[config.mk]
export PLATFORM = asap7
export DESIGN_NAME = cmd_seq_flat
export DESIGN_NICKNAME = d
export VERILOG_FILES = /design/src/rtl/cmd_seq_if.sv /design/src/rtl/cmd_seq.sv /design/src/flat_wrapper.sv
export SDC_FILE = /design/constraint.sdc
export NUM_CORES = 1
export LEC_CHECK = 0
export BUFFER_PORTS_ARGS = -buffer_cell BUFx4_ASAP7_75t_R
export CORE_MARGIN = 1.5
export CORE_UTILIZATION = 53
export CORNER = TC
export CTS_CLUSTER_SIZE = 8
export DETAILED_ROUTE_END_ITERATION = 16
export GPL_TIMING_DRIVEN = 0
export PLACE_DENSITY = 0.81
export SETUP_SLACK_MARGIN = 2.0
export SYNTH_ARGS = -nofsm -noshare
export SYNTH_HDL_FRONTEND = slang
export SYNTH_SLANG_ARGS = --single-unit
[constraint.sdc]
# times in ps, capacitances in fF
create_clock -name clk -period 285 [get_ports clk]
set_input_delay 42.75 -clock clk [delete_from_list [all_inputs] [get_ports clk]]
set_output_delay 42.75 -clock clk [all_outputs]
set_load 2 [all_outputs]
[src/rtl/cmd_seq_if.sv]
// cmd_seq_if: request handshake from the requester plus the registered
// command/address bundle that cmd_seq drives into the DDR5 packet generator.
// master = requester side, slave = cmd_seq side.
interface cmd_seq_if;
    // Request channel
    logic        req_valid;
    logic        req_wr;
    logic [2:0]  req_bg;
    logic        req_ba;
    logic [15:0] req_row;
    logic [9:0]  req_col;
    logic        req_ready;

    // Command/address bundle to the packet generator
    logic [3:0]  current_state;
    logic        CS;
    logic [2:0]  BG;
    logic        BA;
    logic [15:0] row;
    logic [9:0]  col;

    modport master (
        output req_valid, req_wr, req_bg, req_ba, req_row, req_col,
        input  req_ready, current_state, CS, BG, BA, row, col
    );

    modport slave (
        input  req_valid, req_wr, req_bg, req_ba, req_row, req_col,
        output req_ready, current_state, CS, BG, BA, row, col
    );
endinterface

[src/rtl/cmd_seq.sv]
// cmd_seq: DDR5 command sequencer. Accepts one read/write request at a time,
// then issues ACT and CAS (two cycles each) separated by tRCD/tRP gaps that
// are timed with an 8-bit down-counter loaded on entry to each wait state.
//
// Optional feature macro: CMD_SEQ_ROW_HIT_EN
//   undefined : closed page, ACT -> RDA/WRA -> tRP for every request.
//   defined   : open page, one open-row register; hits go straight to CAS
//               (RD/WR), misses precharge first (PRE -> tRP -> ACT).
module cmd_seq #(
    parameter int unsigned T_RCD = 3,  // idle cycles between ACT and CAS, 1..255
    parameter int unsigned T_RP  = 4   // idle cycles after CAS/PRE, 1..255
) (
    input  logic     clk,
    input  logic     rst,
    cmd_seq_if.slave bus
);

    typedef enum logic [3:0] {
        S_IDLE,
        S_ACT1,
        S_ACT2,
        S_WRCD,
        S_CAS1,
        S_CAS2,
        S_WRP
`ifdef CMD_SEQ_ROW_HIT_EN
        ,
        S_PRE1,
        S_PRE2
`endif
    } state_t;

    // Command codes understood by the packet generator
    localparam logic [3:0] C_IDLE = 4'd0;
    localparam logic [3:0] C_ACT  = 4'd8;
    localparam logic [3:0] C_RD   = 4'd4;
    localparam logic [3:0] C_WR   = 4'd7;
    localparam logic [3:0] C_RDA  = 4'd12;
    localparam logic [3:0] C_WRA  = 4'd5;
    localparam logic [3:0] C_PRE  = 4'd13;

    localparam logic [7:0] RCD_LOAD = 8'(T_RCD);
    localparam logic [7:0] RP_LOAD  = 8'(T_RP);

    state_t      state_q, state_d;
    logic [7:0]  cnt_q, cnt_d;
    logic        wr_q, wr_d;
    logic [2:0]  bg_q;
    logic        ba_q;
    logic [15:0] row_q;
    logic [9:0]  col_q;
    logic [3:0]  code_q;
    logic        cs_q;
    logic        accept;

`ifdef CMD_SEQ_ROW_HIT_EN
    // Open-row tracking: which bank/row was left open by the last ACT
    logic        orow_valid_q, orow_valid_d;
    logic [2:0]  orow_bg_q, orow_bg_d;
    logic        orow_ba_q, orow_ba_d;
    logic [15:0] orow_row_q, orow_row_d;
    logic        row_hit;
`endif

    assign accept = bus.req_valid && (state_q == S_IDLE);

    // Request type seen by the next-cycle output decode: on the accept edge
    // the new type must be used, since a row hit goes straight into CAS.
    assign wr_d = accept ? bus.req_wr : wr_q;

`ifdef CMD_SEQ_ROW_HIT_EN
    assign row_hit = orow_valid_q
                  && (orow_bg_q  == bus.req_bg)
                  && (orow_ba_q  == bus.req_ba)
                  && (orow_row_q == bus.req_row);
`endif

    // Command code driven while in a given state
    function automatic logic [3:0] code_of(input state_t s, input logic wr);
        logic [3:0] c;
        c = C_IDLE;
        case (s)
            S_ACT1, S_ACT2: c = C_ACT;
`ifdef CMD_SEQ_ROW_HIT_EN
            S_CAS1, S_CAS2: c = wr ? C_WR : C_RD;
            S_PRE1, S_PRE2: c = C_PRE;
`else
            S_CAS1, S_CAS2: c = wr ? C_WRA : C_RDA;
`endif
            default:        c = C_IDLE;
        endcase
        return c;
    endfunction

    // Chip select is asserted (low) only in the first cycle of a command
    function automatic logic cs_of(input state_t s);
        logic c;
        c = 1'b1;
        case (s)
            S_ACT1, S_CAS1: c = 1'b0;
`ifdef CMD_SEQ_ROW_HIT_EN
            S_PRE1:         c = 1'b0;
`endif
            default:        c = 1'b1;
        endcase
        return c;
    endfunction

    // Next-state, wait-counter and open-row update logic
    always_comb begin
        // NOTE: every variable written here gets a default first, so no path
        // can leave one unassigned and infer a latch.
        state_d = state_q;
        cnt_d   = cnt_q;
`ifdef CMD_SEQ_ROW_HIT_EN
        orow_valid_d = orow_valid_q;
        orow_bg_d    = orow_bg_q;
        orow_ba_d    = orow_ba_q;
        orow_row_d   = orow_row_q;
`endif
        case (state_q)
            S_IDLE: begin
                if (accept) begin
`ifdef CMD_SEQ_ROW_HIT_EN
                    if (row_hit)
                        state_d = S_CAS1;
                    else if (orow_valid_q)
                        state_d = S_PRE1;
                    else
                        state_d = S_ACT1;
`else
                    state_d = S_ACT1;
`endif
                end
            end
            S_ACT1: state_d = S_ACT2;
            S_ACT2: begin
                state_d = S_WRCD;
                cnt_d   = RCD_LOAD;
`ifdef CMD_SEQ_ROW_HIT_EN
                // The row named by the latched request is now open
                orow_valid_d = 1'b1;
                orow_bg_d    = bg_q;
                orow_ba_d    = ba_q;
                orow_row_d   = row_q;
`endif
            end
            S_WRCD: begin
                if (cnt_q <= 8'd1)
                    state_d = S_CAS1;
                else
                    cnt_d = cnt_q - 8'd1;
            end
            S_CAS1: state_d = S_CAS2;
            S_CAS2: begin
`ifdef CMD_SEQ_ROW_HIT_EN
                // Row stays open; no precharge after the column access
                state_d = S_IDLE;
`else
                state_d = S_WRP;
                cnt_d   = RP_LOAD;
`endif
            end
            S_WRP: begin
                if (cnt_q <= 8'd1) begin
`ifdef CMD_SEQ_ROW_HIT_EN
                    // Only a precharge leads here: open the requested row next
                    state_d = S_ACT1;
`else
                    state_d = S_IDLE;
`endif
                end else begin
                    cnt_d = cnt_q - 8'd1;
                end
            end
`ifdef CMD_SEQ_ROW_HIT_EN
            S_PRE1: state_d = S_PRE2;
            S_PRE2: begin
                state_d      = S_WRP;
                cnt_d        = RP_LOAD;
                orow_valid_d = 1'b0;
            end
`endif
            default: state_d = S_IDLE;
        endcase
    end

    // State, counter, latched request and registered outputs
    always_ff @(posedge clk or posedge rst) begin
        if (rst) begin
            // NOTE: every register, including the address latches and the
            // output codes, is reset so the packet generator sees a clean
            // IDLE/CS-high bundle the instant reset asserts.
            state_q <= S_IDLE;
            cnt_q   <= 8'd0;
            wr_q    <= 1'b0;
            bg_q    <= 3'd0;
            ba_q    <= 1'b0;
            row_q   <= 16'd0;
            col_q   <= 10'd0;
            code_q  <= C_IDLE;
            cs_q    <= 1'b1;
        end else begin
            // NOTE: non-blocking assignments so every register samples the
            // pre-edge values regardless of statement order.
            state_q <= state_d;
            cnt_q   <= cnt_d;
            wr_q    <= wr_d;
            code_q  <= code_of(state_d, wr_d);
            cs_q    <= cs_of(state_d);
            if (accept) begin
                bg_q  <= bus.req_bg;
                ba_q  <= bus.req_ba;
                row_q <= bus.req_row;
                col_q <= bus.req_col;
            end
        end
    end

`ifdef CMD_SEQ_ROW_HIT_EN
    // Open-row register
    always_ff @(posedge clk or posedge rst) begin
        if (rst) begin
            orow_valid_q <= 1'b0;
            orow_bg_q    <= 3'd0;
            orow_ba_q    <= 1'b0;
            orow_row_q   <= 16'd0;
        end else begin
            orow_valid_q <= orow_valid_d;
            orow_bg_q    <= orow_bg_d;
            orow_ba_q    <= orow_ba_d;
            orow_row_q   <= orow_row_d;
        end
    end
`endif

    assign bus.req_ready     = (state_q == S_IDLE);
    assign bus.current_state = code_q;
    assign bus.CS            = cs_q;
    assign bus.BG            = bg_q;
    assign bus.BA            = ba_q;
    assign bus.row           = row_q;
    assign bus.col           = col_q;

    // Chip select low always accompanies a real command code
    a_cs_has_cmd: assert property (@(posedge clk) disable iff (rst)
        !cs_q |-> (code_q != C_IDLE));

    // Wait states always hold a live count, so the counter never wraps
    a_wait_cnt_live: assert property (@(posedge clk) disable iff (rst)
        (state_q == S_WRCD || state_q == S_WRP) |-> (cnt_q != 8'd0));

endmodule

[src/flat_wrapper.sv]
// flat-port wrapper written by rule: the top's interface ports become plain ports
module cmd_seq_flat 
#(
    parameter int unsigned T_RCD = 3,                                            
    parameter int unsigned T_RP  = 4                                       
)
  (clk, rst, bus_req_valid, bus_req_wr, bus_req_bg, bus_req_ba, bus_req_row, bus_req_col, bus_req_ready, bus_current_state, bus_CS, bus_BG, bus_BA, bus_row, bus_col);
  cmd_seq_if bus_i ();
  input  logic clk;
  input  logic rst;
  input wire logic [$bits(bus_i.req_valid)-1:0] bus_req_valid;
  input wire logic [$bits(bus_i.req_wr)-1:0] bus_req_wr;
  input wire logic [$bits(bus_i.req_bg)-1:0] bus_req_bg;
  input wire logic [$bits(bus_i.req_ba)-1:0] bus_req_ba;
  input wire logic [$bits(bus_i.req_row)-1:0] bus_req_row;
  input wire logic [$bits(bus_i.req_col)-1:0] bus_req_col;
  output wire logic [$bits(bus_i.req_ready)-1:0] bus_req_ready;
  output wire logic [$bits(bus_i.current_state)-1:0] bus_current_state;
  output wire logic [$bits(bus_i.CS)-1:0] bus_CS;
  output wire logic [$bits(bus_i.BG)-1:0] bus_BG;
  output wire logic [$bits(bus_i.BA)-1:0] bus_BA;
  output wire logic [$bits(bus_i.row)-1:0] bus_row;
  output wire logic [$bits(bus_i.col)-1:0] bus_col;
  assign bus_i.req_valid = bus_req_valid;
  assign bus_i.req_wr = bus_req_wr;
  assign bus_i.req_bg = bus_req_bg;
  assign bus_i.req_ba = bus_req_ba;
  assign bus_i.req_row = bus_req_row;
  assign bus_i.req_col = bus_req_col;
  assign bus_req_ready = bus_i.req_ready;
  assign bus_current_state = bus_i.current_state;
  assign bus_CS = bus_i.CS;
  assign bus_BG = bus_i.BG;
  assign bus_BA = bus_i.BA;
  assign bus_row = bus_i.row;
  assign bus_col = bus_i.col;
  cmd_seq #(.T_RCD(T_RCD), .T_RP(T_RP)) u_core (.clk(clk), .rst(rst), .bus(bus_i));
endmodule
# [Word level (Yosys, flattened, before mapping)]
# Index checks and enable logic that the tools add are counted.
[classes] mux=10 magnitude_cmp=1 addsub=1 reduce_logical=8 eq_ne=11
[ops] cell="4-bit one-hot mux with 7 select lines" n=1
[ops] cell="8-bit one-hot mux with 3 select lines" n=1
[ops] cell="4-bit by 3-bit equality test with 1-bit output, second input constant" n=5
[ops] cell="4-bit two-way mux" n=4
[ops] cell="4-bit by 2-bit equality test with 1-bit output, second input constant" n=3
[ops] cell="4-bit by 1-bit equality test with 1-bit output, second input constant" n=2
[ops] cell="8-bit by 1-bit less-or-equal comparator with 1-bit output, second input constant" n=1
[ops] cell="8-bit two-way mux" n=1
[ops] cell="4-bit one-hot mux with 2 select lines" n=1
[ops] cell="2-bit OR reduction" n=4
[ops] cell="8-bit by 1-bit subtractor with 8-bit output, second input constant" n=1
[ops] cell="4-bit logical NOT" n=1
[ops] cell="3-bit nonzero test" n=1
[ops] cell="1-bit two-way mux" n=2
[ops] cell="2-bit != test, second input constant" n=1
[ops] cell="2-bit AND reduction" n=1
[ops] cell="1-bit logical AND" n=1
[totals] output_inout_bits=36 regBits=48 elab_cells=40 inputBits=34

# [Logic depth before layout (Yosys ltp)]
[logic_depth] depth_word=7 mapped_depth=7

# [Least setup slack after synthesis]
# OpenSTA, ideal clock, no wires.
[synth_path] path_kind="register -> register" from="register u_core.cnt_q[5]" to="register u_core.cnt_q[1]" path_stages_with_launch=7 n_path_buf=1 arrival_time_ps=234.7 required_time_ps=263.2 slack_ps=28.5 synth_period_minus_slack_ps=256.5 setup_time_ps=21.8 cell_sequence="DFFASRHQNx1 -> AND4x2 -> AO21x2 -> AO21x1 -> BUFx6f -> OR4x1 -> AND4x2"
[synth_between] elab_chain_len=3
[synth_rtl] element="start: declaration" line="cmd_seq.sv:46" rtl="logic [7:0] cnt_q, cnt_d;"
[synth_rtl] element="start signal: assignment" line="cmd_seq.sv:207" rtl="cnt_q <= cnt_d;"
[synth_rtl] element="8-bit by 1-bit less-or-equal comparator with 1-bit output" line="cmd_seq.sv:149, cmd_seq.sv:165"
[synth_rtl] element="2-bit != test (no source line)"
[synth_rtl] element="2-bit AND reduction (no source line)"
# No other way between the ends.
# A chain may end at the register's enable or synchronous reset.

# [Worst setup path in the final report]
[layout_path] from="register u_core.state_q[2]" to="output port bus_req_ready"
[layout_between] elab_chain_len=1
[layout_rtl] element="start: declaration" line="cmd_seq.sv:45" rtl="state_t state_q, state_d;"
[layout_rtl] element="start signal: assignment" line="cmd_seq.sv:206" rtl="state_q <= state_d;"
[layout_rtl] element="4-bit logical NOT" line="cmd_seq.sv:237" rtl="assign bus.req_ready = (state_q == S_IDLE);"
[layout_rtl] element="end: declaration" line="flat_wrapper.sv:17" rtl="output wire logic [$bits(bus_i.req_ready)-1:0] bus_req_ready;"
# No other way between the ends.

==> metrics.txt <==
status finished, final reports clean; post-route cell area around 44 µm²; CP top delay family buffers and inverters; Pwr Density 24900 mW/mm²; Power, Total roughly 1.1 mW; dpl hpwl around 490 µm; height of the chip 10.8 µm; # diodes 0; CTS buffer count 5; dpl cell area 43.2 µm²; Slew Viols, Final 0; gr usage total under 10%; number of global-route vias before repair roughly 2200; Pint a little over 0.7 mW; router iterations before antenna repair 3; WL M2 243 µm; WS Path Type reg2out; WL M4 about 76 µm; Least-Margin Pin Slew 109 ps; largest net degree at the start of global routing 25; MaxCap Viol Count 0; Reg power frac 32.9%; GPL Wtd Cong 0.531; CP arrival around 230 ps; CP Cell Sequence BUFx2 > AND3x4 > BUFx4; Yosys warning count 1; period utilization 95.4%; Post-DRT Antenna Nets 0; #FFs+latches synth 46; Tmin final 272 ps; Clk Latency, worst-skew pair 56 ps; Net Switching 0.381 mW; Netlist cell types 29; RSZ-0062 raised after global routing no; clk slew on worst S/H paths a little over 40 ps; DR vias about 2300; Startpoint Class register; Ports 70; sequential area share after synthesis 53.9%; part of the power in combinational logic 59.1%; Syn Area/Cell ~0.15 µm²; Initial Utilization 55.0%; number of core rows 28; htree depth 2; Die Span X around 11 µm; root buffer cell BUFx2; Post-route DRC 0; switch share between 30% and 40%; CTS Hold Bufs 0; area delta synth->final 35.8%; Initial DRC Count 60; TritonCTS clock tree done; Slew headroom approximately two thirds; endpoints failing setup 0; total gr overflow 0; cell area after synthesis around 32 µm²; Critical path buffers and inverters 2; critical path fanouts, max 15; Routed M3 length 274 µm; worst min path class in2reg; placed insts a little under 400; drt via density about 5.8; nets between 300 and 400; Final Core Density about three quarters; clock buffer depth 2; Syn Inst Count about 220; final hold viol count 0; part of the power in the clock network under 10%; Slowest-stage cell, CP DFFASRHQNx1; die area 117 µm²; core footprint roughly 59 µm²; Clock Sink Count between 40 and 50; worst vdd ir 5780 µV; critical path's largest stage delay approximately 61 ps; Setup WS post-layout roughly 13 ps; I/O Buffers ~70; first-pass GRT wire length 1010 µm; CP Capture Type output pin; post-route insts no fill 400; final WL ~640 µm; pre-CTS WS 18.1 ps; drt wl/cell 1.60 µm; Final Skew roughly 4.8 ps; CP required between 200 and 250 ps; share of cells above drive strength 1 42.2%; Max Freq about 3.7 GHz; P_leak 31.5 nW
==> per-layer routing <==
metal  track usage, %  part of all wire [%]
M5               3.41                   7.0
M7                  0                     0
M6                  0                     0
M3               11.7                    43
M4               2.45                    12
M2               16.3                    38
==> cell families (layout without fill, tap and decap cells) <==
family | Yosys count | after routing | share of synthesized area [%]
AO/OA/AOI/OAI | 79 | 79 | 24.5
buffers and inverters | 59 | 136 | 10.1
flip-flops | 46 | 46 | 53.9
AND/OR/NAND/NOR | 32 | 32 | 9.24
XOR/XNOR | 4 | 4 | 2.03
other | 2 | 47 | 0.271
==> cell type report <==
type	instances	area, µm²
clock buffer	7	0.510
multi-input combinational	115	11.7
sequential	46	17.4
inverter	44	1.94
buffer	14	1.25
tap	56	1.63
tie	47	2.06
timing repair buffer	70	7.35
fill	327	14.9
clock inverter	1	0.0729
==> what timing repair did <==
action,CTS,global route
gates resized for setup,2,0
endpoints found under the hold margin,0,0
setup buffers,1,0
setup endpoints to repair,1,0
==> metrics by stage <==
stage	hold slack [ps]	setup TNS, ps
final	7.74	0
after global routing	3.73	0
after CTS	7.08	0
after detailed placement	71.8	0
after global placement	71.1	-3.22
after floorplan	53.4	0
==> placed cells by master (no fill, tap or decap), types with 2 or more instances in the layout <==
| master | count |
|---|---|
| AND2x2 | 5 |
| AND3x1 | 6 |
| AND4x2 | 2 |
| AO21x1 | 34 |
| AOI21x1 | 2 |
| BUFx2 | 17 |
| BUFx3 | 2 |
| BUFx4 | 68 |
| BUFx6f | 3 |
| DFFASRHQNx1 | 46 |
| INVx1 | 43 |
| NAND2x1 | 6 |
| NOR2x1 | 2 |
| OA211x2 | 2 |
| OA21x2 | 34 |
| OAI21x1 | 3 |
| OR2x2 | 2 |
| OR3x1 | 4 |
| TIEHIx1 | 46 |
| XNOR2x2 | 3 |
==> path summary, 6_finish.rpt <==
check                                  startpoint                          end  slack (ps)  cells after the start
worst max register to register    u_core.cnt_q[1]              u_core.cnt_q[1]          15                      6
worst min register to register        u_core.wr_q  u_core.bus.current_state[3]          65                      1
worst min-delay path              bus_req_row[12]           u_core.bus.row[12]           8                      2
worst max-delay path            u_core.state_q[2]                bus_req_ready          13                      3
max in group asynchronous                     rst              u_core.cnt_q[1]         199                      3
min in group asynchronous                     rst            u_core.bus.col[2]           8                      2
==> flip-flops by register name (all words and copies together) (netlist names) <==
signal	count
u_core.bus.BG	3
u_core.bus.BA	1
u_core.state_q	3
u_core.bus.CS	1
u_core.bus.current_state	3
u_core.cnt_q	8
u_core.bus.col	10
u_core.bus.row	16
u_core.wr_q	1
==> cell usage after synthesis, drive strengths merged <==
library cell | count | area share (%)
AO21 | 35 | 9.5
OR4 | 1 | 0.32
AO31 | 1 | 0.72
AND2 | 5 | 1.4
NAND2 | 6 | 1.6
XNOR2 | 4 | 2.0
OA211 | 2 | 0.72
BUF | 15 | 4.1
AND4 | 3 | 1.0
AOI21 | 2 | 0.72
TIEHI | 1 | 0.14
OA22 | 1 | 0.45
OR3 | 4 | 1.1
OAI21 | 3 | 1.1
DFFASRHQN | 46 | 54
AOI211 | 1 | 0.54
TIELO | 1 | 0.14
NAND3 | 1 | 0.50
INV | 44 | 6.0
NOR2 | 2 | 0.54
AND3 | 7 | 1.9
AND5 | 1 | 0.36
OR2 | 2 | 0.54
OA21 | 34 | 11
==> worst reg2reg max path, delay by kind of cell (launching register included) <==
family	cells	stage delay, ps
and+or+nand+nor	3	106
DFF	1	81
AOI/OAI and AO/OA	2	49
buffers and inverters	1	22
==> power by group through the flow <==
stage	Clock [mW]	Sequential (mW)	Combinational [mW]
floorplan	0	0.366	0.468
finish	0.0870	0.360	0.646
detailed placement	0	0.372	0.641
global placement	0	0.371	0.633
CTS	0.0876	0.360	0.650
global route	0.0932	0.365	0.678
Power figures use the tool's default switching activity.
